===== src/rtl/spi_rom_arbiter.sv =====
// Two-requester round-robin arbiter in front of a mode-0 SPI EEPROM.
// Each grant issues one READ (0x03) command and streams bytes through a valid/ready handshake.
module spi_rom_arbiter #(
    parameter int SCK_DIV = 1,
    parameter int ADDR_W  = 8
) (
    input  logic                  clk,
    input  logic                  rst_n,
    input  logic [1:0]            req_valid,
    input  logic [2*ADDR_W-1:0]   req_addr,
    input  logic [15:0]           req_len,
    output logic [1:0]            grant,
    output logic [7:0]            rd_data,
    output logic [1:0]            rd_valid,
    input  logic [1:0]            rd_ready,
    output logic [1:0]            done,
    output logic                  busy,
    output logic                  spi_sck,
    output logic                  spi_cs_n,
    output logic                  spi_copi,
    input  logic                  spi_cipo
);

    typedef enum logic [2:0] {
        ST_IDLE,
        ST_CS_SETUP,
        ST_CMD,
        ST_ADDR,
        ST_DATA,
        ST_HOLD,
        ST_CS_HIGH
    } state_t;

    localparam int         SHIFT_W    = 8 + ADDR_W;
    localparam logic [8:0] HALF_LAST  = 9'(SCK_DIV - 1);
    localparam logic [8:0] DESEL_LAST = 9'(2 * SCK_DIV - 1);
    localparam logic [4:0] ADDR_LAST  = 5'(ADDR_W - 1);

    logic [ADDR_W-1:0] addr_arr [2];
    logic [7:0]        len_arr  [2];

    generate
        for (genvar gi = 0; gi < 2; gi++) begin : g_req
            assign addr_arr[gi] = req_addr[gi*ADDR_W +: ADDR_W];
            assign len_arr[gi]  = req_len[gi*8 +: 8];
        end
    endgenerate

    state_t             state_reg,  state_next;
    logic [8:0]         div_reg,    div_next;
    logic               sck_reg,    sck_next;
    logic               cs_n_reg,   cs_n_next;
    logic               copi_reg,   copi_next;
    logic [4:0]         bit_reg,    bit_next;
    logic [SHIFT_W-1:0] shift_reg,  shift_next;
    logic [7:0]         rx_reg,     rx_next;
    logic [7:0]         data_reg,   data_next;
    logic [1:0]         valid_reg,  valid_next;
    logic [1:0]         done_reg,   done_next;
    logic [1:0]         grant_reg,  grant_next;
    logic               owner_reg,  owner_next;
    logic               last_reg,   last_next;
    logic [8:0]         remain_reg, remain_next;
    logic               abort_reg,  abort_next;

    logic owner_valid;
    logic half_end;
    logic pick;
    logic abort_now;

    always_ff @(posedge clk or negedge rst_n) begin
        if (!rst_n) begin
            state_reg  <= ST_IDLE;
            div_reg    <= '0;
            sck_reg    <= 1'b0;
            cs_n_reg   <= 1'b1;
            copi_reg   <= 1'b0;
            bit_reg    <= '0;
            shift_reg  <= '0;
            rx_reg     <= '0;
            data_reg   <= '0;
            valid_reg  <= '0;
            done_reg   <= '0;
            grant_reg  <= '0;
            owner_reg  <= 1'b0;
            last_reg   <= 1'b1;
            remain_reg <= '0;
            abort_reg  <= 1'b0;
        end else begin
            state_reg  <= state_next;
            div_reg    <= div_next;
            sck_reg    <= sck_next;
            cs_n_reg   <= cs_n_next;
            copi_reg   <= copi_next;
            bit_reg    <= bit_next;
            shift_reg  <= shift_next;
            rx_reg     <= rx_next;
            data_reg   <= data_next;
            valid_reg  <= valid_next;
            done_reg   <= done_next;
            grant_reg  <= grant_next;
            owner_reg  <= owner_next;
            last_reg   <= last_next;
            remain_reg <= remain_next;
            abort_reg  <= abort_next;
        end
    end

    always_comb begin
        state_next  = state_reg;
        div_next    = div_reg;
        sck_next    = sck_reg;
        cs_n_next   = cs_n_reg;
        copi_next   = copi_reg;
        bit_next    = bit_reg;
        shift_next  = shift_reg;
        rx_next     = rx_reg;
        data_next   = data_reg;
        valid_next  = valid_reg;
        done_next   = 2'b00;
        grant_next  = grant_reg;
        owner_next  = owner_reg;
        last_next   = last_reg;
        remain_next = remain_reg;
        abort_next  = abort_reg;

        owner_valid = req_valid[owner_reg];
        half_end    = (div_reg == HALF_LAST);
        pick        = (req_valid == 2'b11) ? ~last_reg : req_valid[1];
        abort_now   = 1'b0;

        case (state_reg)
            ST_IDLE: begin
                sck_next  = 1'b0;
                cs_n_next = 1'b1;
                copi_next = 1'b0;
                div_next  = '0;
                if (req_valid != 2'b00) begin
                    owner_next  = pick;
                    grant_next  = pick ? 2'b10 : 2'b01;
                    shift_next  = {8'h03, addr_arr[pick]};
                    remain_next = (len_arr[pick] == 8'd0) ? 9'd256 : {1'b0, len_arr[pick]};
                    abort_next  = 1'b0;
                    cs_n_next   = 1'b0;
                    state_next  = ST_CS_SETUP;
                end
            end

            ST_CS_SETUP: begin
                if (half_end) begin
                    div_next   = '0;
                    bit_next   = 5'd7;
                    copi_next  = shift_reg[SHIFT_W-1];
                    shift_next = {shift_reg[SHIFT_W-2:0], 1'b0};
                    state_next = ST_CMD;
                end else begin
                    div_next = div_reg + 9'd1;
                end
            end

            // Each bit is a low half then a high half; an abort is honoured only at period end.
            ST_CMD, ST_ADDR, ST_DATA: begin
                abort_now  = abort_reg | ~owner_valid;
                abort_next = abort_now;
                if (!half_end) begin
                    div_next = div_reg + 9'd1;
                end else begin
                    div_next = '0;
                    if (!sck_reg) begin
                        sck_next = 1'b1;
                        if (state_reg == ST_DATA)
                            rx_next = {rx_reg[6:0], spi_cipo};
                    end else begin
                        sck_next = 1'b0;
                        if (abort_now) begin
                            cs_n_next  = 1'b1;
                            copi_next  = 1'b0;
                            state_next = ST_CS_HIGH;
                        end else if (bit_reg != 5'd0) begin
                            bit_next = bit_reg - 5'd1;
                            if (state_reg != ST_DATA) begin
                                copi_next  = shift_reg[SHIFT_W-1];
                                shift_next = {shift_reg[SHIFT_W-2:0], 1'b0};
                            end
                        end else if (state_reg == ST_CMD) begin
                            bit_next   = ADDR_LAST;
                            copi_next  = shift_reg[SHIFT_W-1];
                            shift_next = {shift_reg[SHIFT_W-2:0], 1'b0};
                            state_next = ST_ADDR;
                        end else if (state_reg == ST_ADDR) begin
                            bit_next   = 5'd7;
                            copi_next  = 1'b0;
                            state_next = ST_DATA;
                        end else begin
                            data_next  = rx_reg;
                            valid_next = grant_reg;
                            state_next = ST_HOLD;
                        end
                    end
                end
            end

            ST_HOLD: begin
                if (!owner_valid) begin
                    valid_next = 2'b00;
                    cs_n_next  = 1'b1;
                    div_next   = '0;
                    state_next = ST_CS_HIGH;
                end else if ((valid_reg & rd_ready) != 2'b00) begin
                    valid_next  = 2'b00;
                    remain_next = remain_reg - 9'd1;
                    div_next    = '0;
                    if (remain_reg == 9'd1) begin
                        done_next  = grant_reg;
                        cs_n_next  = 1'b1;
                        state_next = ST_CS_HIGH;
                    end else begin
                        bit_next   = 5'd7;
                        state_next = ST_DATA;
                    end
                end
            end

            ST_CS_HIGH: begin
                sck_next  = 1'b0;
                cs_n_next = 1'b1;
                copi_next = 1'b0;
                if (div_reg == DESEL_LAST) begin
                    div_next   = '0;
                    grant_next = 2'b00;
                    last_next  = owner_reg;
                    state_next = ST_IDLE;
                end else begin
                    div_next = div_reg + 9'd1;
                end
            end

            default: state_next = ST_IDLE;
        endcase
    end

    assign grant    = grant_reg;
    assign rd_data  = data_reg;
    assign rd_valid = valid_reg;
    assign done     = done_reg;
    assign busy     = (state_reg != ST_IDLE);
    assign spi_sck  = sck_reg;
    assign spi_cs_n = cs_n_reg;
    assign spi_copi = copi_reg;

endmodule


===== config.mk =====
export PLATFORM = ihp-sg13g2
export DESIGN_NAME = spi_rom_arbiter
export DESIGN_NICKNAME = d
export VERILOG_FILES = /design/src/rtl/spi_rom_arbiter.sv
export SDC_FILE = /design/constraint.sdc
export NUM_CORES = 1
export LEC_CHECK = 0
export CAP_MARGIN = 25
export CORE_UTILIZATION = 55
export DETAILED_ROUTE_END_ITERATION = 7
export DONT_BUFFER_PORTS = 1
export GPL_TIMING_DRIVEN = 0
export PLACE_DENSITY = 0.71
export SYNTH_ARGS = -nofsm -noshare
export SYNTH_HDL_FRONTEND = slang
export SYNTH_SLANG_ARGS = --single-unit

===== constraint.sdc =====
create_clock -name clk -period 2.3 [get_ports clk]
set_input_delay 0.46 -clock clk [delete_from_list [all_inputs] [get_ports clk]]
set_output_delay 0.46 -clock clk [all_outputs]
set_load 0.005 [all_outputs]

==> flow_summary.toml, run 1 <==
[final_layout]
antenna_cells = 0
largest_reg_flops = 16
drive_gt1_share_pct = 9.88
multi_input_area_um2 = 3320
syn_to_final_growth_pct = 8.17
final_cells = 506
fin_nets = 537
seqCellArea_um2 = 3430
num-fill-cells = 656
final_area_um2 = 7830

[timing]
fmax_ghz = 0.568
finalSetupViolCount = 0
timing.final.ws_setup_ns = 0.539
finalSetupTns_ns = 0
finClkSkew_ns = 0.00340
rsz0062_at_grt = "no"
drv_fanout = 1
fin_crit_ns = 1.76
hold_slack_ns = 0.212
worst_pin_slew_ns = 0.375
slew_headroom_pct = 85.0
fin_crit_sh_pct = 76.6
hold_viol = 0
finalMaxSlewViolations = 0

[synth]
synth_top_area_share_pct = 47.3
synth_most_common_cell = "dfrbpq_1"
synth-seq-cells = 70
post_synth_most_frequent_cells = "70 x dfrbpq_1, 69 x nand2_1, 63 x o21ai_1, 37 x a21oi_1, 23 x mux2_1"
synth_nets = 498
post-synth-top-area-cell = "dfrbpq_1"
synth_cells = 459
yosys.cell_types.count = 37
yosys_warnings = 1
synth_area_um2 = 7240
synth-main-ff-cell = "dfrbpq_1"
avgSynthCellArea_um2 = 15.8
ys_seq_area_share_pct = 47.3
yosys-top-cells-area = "dfrbpq_1 47%, o21ai_1 7.9%, nand2_1 6.9%"

[cts]
clock_latency_ns = 0.33
post_cts_resized = 0
cts_tree = "done"
cts_sinks = 70
path_clk_slew_ns = 0.03
ctsHoldBuffers = 0
cts_inserted_buffers = 17
htree_levels = 4
cts_buffer_depth = 2
post-cts-setup-buffers = 0
root_buffer = "buf_4"

[detailed_routing]
drt_iter0_drc = 214
via_count = 3407
antenna_left = 0
wirelength_um = 13200
via_per_inst = 6.73
drc = 0
wl_per_cell_um = 26.0
drtPass1Iterations = 4

[critical_path]
slowest_delay_ns = 0.18
path_cells = "buf_4 -> buf_1 -> inv_1 -> buf_2 -> buf_1 -> nor3_1 -> o21ai_1 -> nand4_1 -> buf_4 -> buf_4 -> buf_1 -> nand2_1 -> o21ai_1"
crit_arrival_ns = 1.96
crit_family = "buffers and inverters"
cp_data_required_time_ns = 2.50
worstPathMaxFanout = 8
cp-start-kind = "flop"
crit_type = "flop to flop"
crit_path_end_kind = "flop"
cp_num_buf_inv = 8
rrSetupSlack_ns = 0.54
slowest_stage = "dfrbpq_1"

[floorplan]
fp.dieH_um = 150
start_util_pct = 57.8
die_w_um = 150
io-pin-count = 57
fp-row-count = 29
dieArea_um2 = 22400
coreArea_um2 = 12500
taps = 0

[global_route]
grt_pass1_wl_um = 21600
overflow = 0
grtUsageTotal_pct = 8.39
grt_pass1_vias = 3422
antenna_found_initial = 0
grt_max_degree = 71

[power_and_ir_drop]
vdd_drop_max_v = 0.00295
p_leak_nw = 336
p_per_area_nw_per_um2 = 327

[placement]
place_hpwl_um = 9890
gp_congestion = 0.575
place_inst = 479
dp_slack_ns = 0.426
port_buffers = 0
placed_area_um2 = 7390

[run]
cap_violations = 0

[outcome]
violations = "max-fanout violations"
status = "finished, violations left"

[hold_path]
hold_class = "input pin to flop"
[per-stage QoR]
stage          util, %  power [mW]
2_1_floorplan        -        1.68
3_3_place_gp      57.8        1.69
3_5_place_dp      59.0        1.69
4_1_cts           62.6        2.57
5_1_grt           62.6        2.63
6_report          62.6        2.56
[worst paths after layout]
| check | startpoint | to | cells after the start |
|---|---|---|---|
| min | req_valid[0] | abort_reg | 1 |
| max reg2reg | state_reg[0] | shift_reg[10] | 13 |
| min reg2reg | shift_reg[13] | shift_reg[13] | 2 |
| max in group asynchronous | rst_n | done[1] | 0 |
| min in group asynchronous | rst_n | shift_reg[7] | 0 |
| max | state_reg[0] | shift_reg[10] | 13 |
[per-layer routing]
metal	global-route usage (%)	vias to the layer above	wire length, um
Metal4	0.123	0	429
Metal5	0	-	0
Metal2	21.7	1575	7040
Metal3	12.7	83	5710
Metal1	-	1749	-
[where the power goes]
group | total [mW] | internal [mW] | switching [mW]
Clock | 0.883 | 0.537 | 0.347
Sequential | 1.62 | 1.62 | 0.00254
Combinational | 0.0538 | 0.0236 | 0.0302
Total | 2.56 | 2.18 | 0.379
[layout make-up]
type | instances | share of cell area, %
Sequential cell | 70 | 43.8
Clock inverter | 10 | 0.695
Clock buffer | 17 | 5.00
Inverter | 20 | 1.46
Multi-Input combinational cell | 338 | 42.4
Buffer | 31 | 4.86
Timing Repair Buffer | 20 | 1.85
[cells in the final DEF, fill, tap and decap left out, types with 18 or more instances in the layout]
| master | instances |
|---|---|
| mux2_1 | 23 |
| nor2_1 | 21 |
| nand2_1 | 69 |
| dfrbpq_1 | 70 |
| buf_8 | 21 |
| inv_1 | 29 |
| buf_1 | 29 |
| o21ai_1 | 63 |
| a21oi_1 | 37 |
| nand3_1 | 20 |
| a22oi_1 | 18 |
[logic make-up (layout without fill, tap and decap cells)]
family                 after synthesis  count (layout)  share of synthesized area [%]
buffers and inverters               51              98                           6.84
XOR/XNOR                             3               3                          0.601
flip-flops                          70              70                           47.3
AO/OA/AOI/OAI                      129             129                           17.2
multiplexers                        23              23                           5.76
AND/OR/NAND/NOR                    183             183                           22.2
Note: power is estimated with default switching activity, not from simulation.
==> run 2: changes to the inputs <==
==> constraint.sdc (replaced) <==
create_clock -name clk -period 1.7 [get_ports clk]
set_input_delay 0.34 -clock clk [delete_from_list [all_inputs] [get_ports clk]]
set_output_delay 0.34 -clock clk [all_outputs]
set_load 0.005 [all_outputs]
==> run 2 against run 1 <==
  * The run still ends with max-fanout violations unresolved
  * Final area up 0.63%
  * Power up 35%
  * Highest routed layer is now Metal5
  * Largest cell class unchanged
  * Die area unchanged
  * Largest power group unchanged
  * Global-route usage up 0.077 points
  * Critical path depth down 3
  * Via count down 0.76%
  * Cell count up 0.79%
  * Combinational power up 35%
  * Count of clock-buffer cells in the layout unchanged
  * Critical path type unchanged
  * Clock power up 36%
  * Sequential power up 36%
==> flow_summary.toml, run 2 (synthesized netlist as in run 1, its figures left out) <==
[outcome]
status = "finished, violations left"
violations = "max-fanout violations"

[critical_path]
rrSetupSlack_ns = 0.12
cp_data_required_time_ns = 1.90
crit_path_end_kind = "flop"
cp_num_buf_inv = 6
crit_family = "buffers and inverters"
worst_r2r_endpoint = "remain_reg[5]"
crit_path_frequent_cell = "buf_2"
r2r_start = "state_reg[2]"
reg2reg_depth = 10
path_cells = "buf_8 -> buf_2 -> nor3_2 -> inv_1 -> a21o_1 -> buf_2 -> buf_2 -> buf_1 -> o21ai_1 -> o21ai_1"
crit_arrival_ns = 1.78
cp-start-kind = "flop"
crit_type = "flop to flop"
slowest_delay_ns = 0.20
slowest_stage = "nor3_2"
worstPathMaxFanout = 8

[cts]
cts_buffer_depth = 2
cts_sinks = 70
cts_tree = "done"
ctsHoldBuffers = 0
clock_latency_ns = 0.33
path_clk_slew_ns = 0.03
root_buffer = "buf_4"
cts_inserted_buffers = 17
htree_levels = 4

[placement]
place_inst = 479
gp_congestion = 0.575
port_buffers = 0
dp_slack_ns = -0.0543
place_hpwl_um = 9890

[hold_path]
min_path_cells = 1
holdPathEnd = "abort_reg"
hold_class = "input pin to flop"
worstHoldStart = "req_valid[0]"

[timing]
fin_crit_ns = 1.58
slew_headroom_pct = 85.3
fmax_ghz = 0.634
rsz0062_at_grt = "no"
worst_pin_slew_ns = 0.369
finClkSkew_ns = 0.00335
finalSetupViolCount = 0
fin_crit_sh_pct = 92.7
timing.final.ws_setup_ns = 0.123
drv_fanout = 1
finalMaxSlewViolations = 0
finalSetupTns_ns = 0
hold_slack_ns = 0.0922
hold_viol = 0

[floorplan]
die_w_um = 150
coreArea_um2 = 12500
dieArea_um2 = 22400
fp.dieH_um = 150
io-pin-count = 57
start_util_pct = 57.8
taps = 0
fp-row-count = 29

[global_route]
grtUsageTotal_pct = 8.47
grt_pass1_vias = 3437
grt_pass1_wl_um = 21800
grt_max_degree = 71
overflow = 0
antenna_found_initial = 0

[final_layout]
final_common_cell = "dfrbpq_1"
fin_nets = 541
num-fill-cells = 654
final_cells = 510
syn_to_final_growth_pct = 8.84
largest_reg_flops = 16
antenna_cells = 0
drive_gt1_share_pct = 11.4
mostFrequentLayoutCells = "70 x dfrbpq_1, 69 x nand2_1, 63 x o21ai_1"
final_util_pct = 63.0

[detailed_routing]
wl_per_cell_um = 26.1
via_per_inst = 6.63
drt_iter0_drc = 213
antenna_left = 0
wirelength_um = 13300
via_count = 3381
drc = 0
drtPass1Iterations = 4

[run]
cap_violations = 0

[power_and_ir_drop]
p_per_area_nw_per_um2 = 440
vdd_drop_max_v = 0.00403
p_leak_nw = 333
[run 2: worst max path at each step]
stage,end,start,cells after the start
global route,state_reg[2],state_reg[1],11
floorplan,bit_reg[0],req_valid[1],9
finish,remain_reg[5],state_reg[2],10
detailed placement,shift_reg[12],req_valid[1],11
CTS,shift_reg[10],state_reg[0],13
global placement,bit_reg[0],req_valid[1],9
[run 2: area by class of cell]
cell class / count / area, um^2 / area share, %
Sequential cell: 70 / 3430 / 43.5
Multi-Input combinational cell: 338 / 3330 / 42.2
Clock buffer: 17 / 392 / 4.97
Buffer: 31 / 381 / 4.83
Timing Repair Buffer: 24 / 187 / 2.37
Inverter: 20 / 114 / 1.45
Clock inverter: 10 / 54.4 / 0.690
[run 2: power breakdown]
group	internal, mW	switching (mW)	total (mW)
combinational	0.0319	0.0408	0.0728
sequential	2.19	0.00345	2.20
clock	0.726	0.470	1.20
total	2.95	0.515	3.47
[run 2: worst reg2reg max path: stages, from the launching register on]
cell and delay (ns):
dfrbpq_1 0.19, buf_8 0.09, buf_2 0.12, nor3_2 0.20, inv_1 0.18, a21o_1 0.14
buf_2 0.09, buf_2 0.09, buf_1 0.15, o21ai_1 0.14, o21ai_1 0.06
[run 2: through the flow]
stage | area [um^2] | power (mW)
6_report | 7880 | 3.47
5_1_grt | 7880 | 3.56
4_1_cts | 7850 | 3.48
3_5_place_dp | 7390 | 2.29
3_3_place_gp | 7240 | 2.29
2_1_floorplan | 7240 | 2.28
[run 2: routing by layer]
metal,vias to the layer above,global-route usage [%],wire [um]
Metal1,1757,-,-
Metal2,1532,21.8,7090
Metal3,90,12.9,5740
Metal4,2,0.123,435
Metal5,-,0,23
[run 2: timing repair]
item	in CTS	in global routing
endpoints found under the setup margin	14	29
setup buffers	2	2
pin swaps	1	2
gates resized for setup	1	7
==> run 3: changes to the inputs <==
--- a/config.mk
+++ b/config.mk
@@ -5,6 +5,7 @@
 export SDC_FILE = /design/constraint.sdc
 export NUM_CORES = 1
 export LEC_CHECK = 0
+export ABC_AREA = 1
 export CAP_MARGIN = 25
 export CORE_UTILIZATION = 55
 export DETAILED_ROUTE_END_ITERATION = 7
==> run 3 against run 2 <==
  * The flow still finishes with violations (max-fanout violations)
  * Worst hold slack improved by 0.012 ns
  * Final area increased by 2.0%
  * Highest routed layer is now Metal4
  * Power grew 100%
  * First-iteration DRC count decreased by 27%
==> flow_summary.toml, run 3 <==
[critical_path]
path_cells = "buf_4 -> buf_2 -> nor2_2 -> nor2b_2 -> nand2_2 -> buf_4 -> a21oi_2 -> nand2_1 -> nor2_2 -> buf_8 -> buf_2 -> nand2_2 -> nand2_2"
crit_path_end_kind = "flop"
cp_num_buf_inv = 5
crit_arrival_ns = 1.78
crit_family = "simple AND/OR/NAND/NOR gates"
slowest_stage = "dfrbpq_1"
cp_data_required_time_ns = 1.92
worstPathMaxFanout = 8
crit_type = "flop to flop"
slowest_delay_ns = 0.19
cp-start-kind = "flop"
crit_path_frequent_cell = "nand2_2"

[final_layout]
drive_gt1_share_pct = 15.6
mostFrequentLayoutCells = "154 x nand2_1, 70 x dfrbpq_1, 63 x inv_1"
num-fill-cells = 725
largest_reg_flops = 16
final_common_cell = "nand2_1"
antenna_cells = 0
syn_to_final_growth_pct = 7.68
fin_nets = 620

[detailed_routing]
wl_per_cell_um = 21.2
drt_iter0_drc = 155
drc = 0
wirelength_um = 12500
drtPass1Iterations = 4
antenna_left = 0
via_per_inst = 5.86
via_count = 3451

[power_and_ir_drop]
p_leak_nw = 361
p_per_area_nw_per_um2 = 863
vdd_drop_max_v = 0.0234

[synth]
post_synth_most_frequent_cells = "154 x nand2_1, 70 x dfrbpq_1, 53 x inv_1, 42 x o21ai_1, 41 x nor2_1"
synth_nets = 585
ys_seq_area_share_pct = 45.9
yosys.cell_types.count = 31
synth_most_common_cell = "nand2_1"
synth-main-ff-cell = "dfrbpq_1"
synth-seq-cells = 70
yosys-top-cells-area = "dfrbpq_1 46%, nand2_1 15%, nand2_2 5.5%"
yosys_warnings = 1
avgSynthCellArea_um2 = 13.7
synth_cells = 546
synth_top_area_share_pct = 45.9
post-synth-top-area-cell = "dfrbpq_1"
synth_area_um2 = 7470

[cts]
cts_inserted_buffers = 17
path_clk_slew_ns = 0.03
ctsHoldBuffers = 0
cts_buffer_depth = 2
clock_latency_ns = 0.34
cts_tree = "done"
cts_sinks = 70
htree_levels = 4
root_buffer = "buf_4"

[timing]
finalSetupViolCount = 0
drv_fanout = 1
slew_headroom_pct = 90.4
fin_crit_ns = 1.56
finClkSkew_ns = 0.0160
fin_crit_sh_pct = 91.7
finalMaxSlewViolations = 0
worst_pin_slew_ns = 0.241
fmax_ghz = 0.641
finalSetupTns_ns = 0
timing.final.ws_setup_ns = 0.140
hold_viol = 0
rsz0062_at_grt = "no"

[global_route]
grt_pass1_vias = 3489
grtUsageTotal_pct = 7.67
grt_max_degree = 71
overflow = 0
grt_pass1_wl_um = 20700
antenna_found_initial = 0

[run]
cap_violations = 0

[outcome]
status = "finished, violations left"
violations = "max-fanout violations"

[floorplan]
fp-row-count = 30
io-pin-count = 57
die_w_um = 152
dieArea_um2 = 23000
fp.dieH_um = 152
start_util_pct = 56.7
coreArea_um2 = 13200
taps = 0

[placement]
place_hpwl_um = 9400
gp_congestion = 0.484
dp_slack_ns = -0.158
port_buffers = 0

[hold_path]
hold_class = "input pin to async pin"
[run 3: metrics by stage]
step                      hold WS [ns]  total power [mW]  instance area [um^2]  std cells  util, %
after floorplan                  0.256              5.16                  7470        546        -
after global placement           0.265              5.61                  7470        546     56.7
after detailed placement         0.270              5.72                  7570        560     57.5
final                            0.104              6.94                  8040        589     61.0
after CTS                        0.130              6.96                  8030        589     61.0
after global routing             0.104              7.39                  8040        589     61.0
[run 3: timing repair]
item | 4_1_cts | 5_1_grt
resized for setup | 3 | 3
setup buffers | 2 | 0
pin swaps | 2 | 0
setup endpoints to repair | 9 | 6
[run 3: report_power, final]
part           switching, mW  total (mW)  internal [mW]
Clock                  0.468        1.20          0.727
Combinational           1.51        2.51           1.00
Sequential             0.224        3.23           3.01
Total                   2.20        6.94           4.74
[run 3: cell type report]
| cell class | count | area, um^2 | share of cell area (%) |
|---|---|---|---|
| sequential | 70 | 3430 | 42.7 |
| multi-input combinational | 399 | 3430 | 42.6 |
| clock buffer | 17 | 392 | 4.87 |
| inverter | 60 | 361 | 4.49 |
| buffer | 17 | 250 | 3.11 |
| timing repair buffer | 16 | 127 | 1.58 |
| clock inverter | 10 | 54.4 | 0.677 |
[run 3: kinds of logic (layout without fill, tap and decap cells)]
| family | count (synthesis) | in the layout | synth area share, % |
|---|---|---|---|
| AOI/OAI and AO/OA | 79 | 79 | 9.70 |
| muxes | 1 | 1 | 0.243 |
| buffers and inverters | 77 | 120 | 8.19 |
| and+or+nand+nor | 316 | 316 | 35.4 |
| DFF | 70 | 70 | 45.9 |
| xor gates and xnor gates | 3 | 3 | 0.583 |
[run 3: routing by layer]
layer	GRT usage (%)	vias up	routed length, um
Metal1	-	1844	-
Metal2	19.9	1555	6930
Metal3	11.8	52	5340
Metal4	0.0394	0	209
Metal5	0	-	0
[run 3: worst reg2reg max path, stage by stage (launching register included)]
cell and delay [ns]:
dfrbpq_1 0.19, buf_4 0.10, buf_2 0.13, nor2_2 0.08
nor2b_2 0.14, nand2_2 0.08, buf_4 0.10, a21oi_2 0.10
nand2_1 0.08, nor2_2 0.10, buf_8 0.10, buf_2 0.15
nand2_2 0.07, nand2_2 0.04
[run 3: path summary, 6_finish.rpt]
| check | startpoint | end | slack [ns] | depth (start not counted) |
|---|---|---|---|---|
| min in group clk | spi_cipo | rx_reg[0] | 0.14 | 1 |
| setup reg to reg | state_reg[0] | shift_reg[9] | 0.14 | 13 |
| setup / recovery | state_reg[0] | shift_reg[9] | 0.14 | 13 |
| hold reg to reg | bit_reg[4] | bit_reg[4] | 0.28 | 2 |
| hold / removal | rst_n | div_reg[5] | 0.10 | 0 |
| max in group asynchronous | rst_n | remain_reg[7] | 1.54 | 0 |
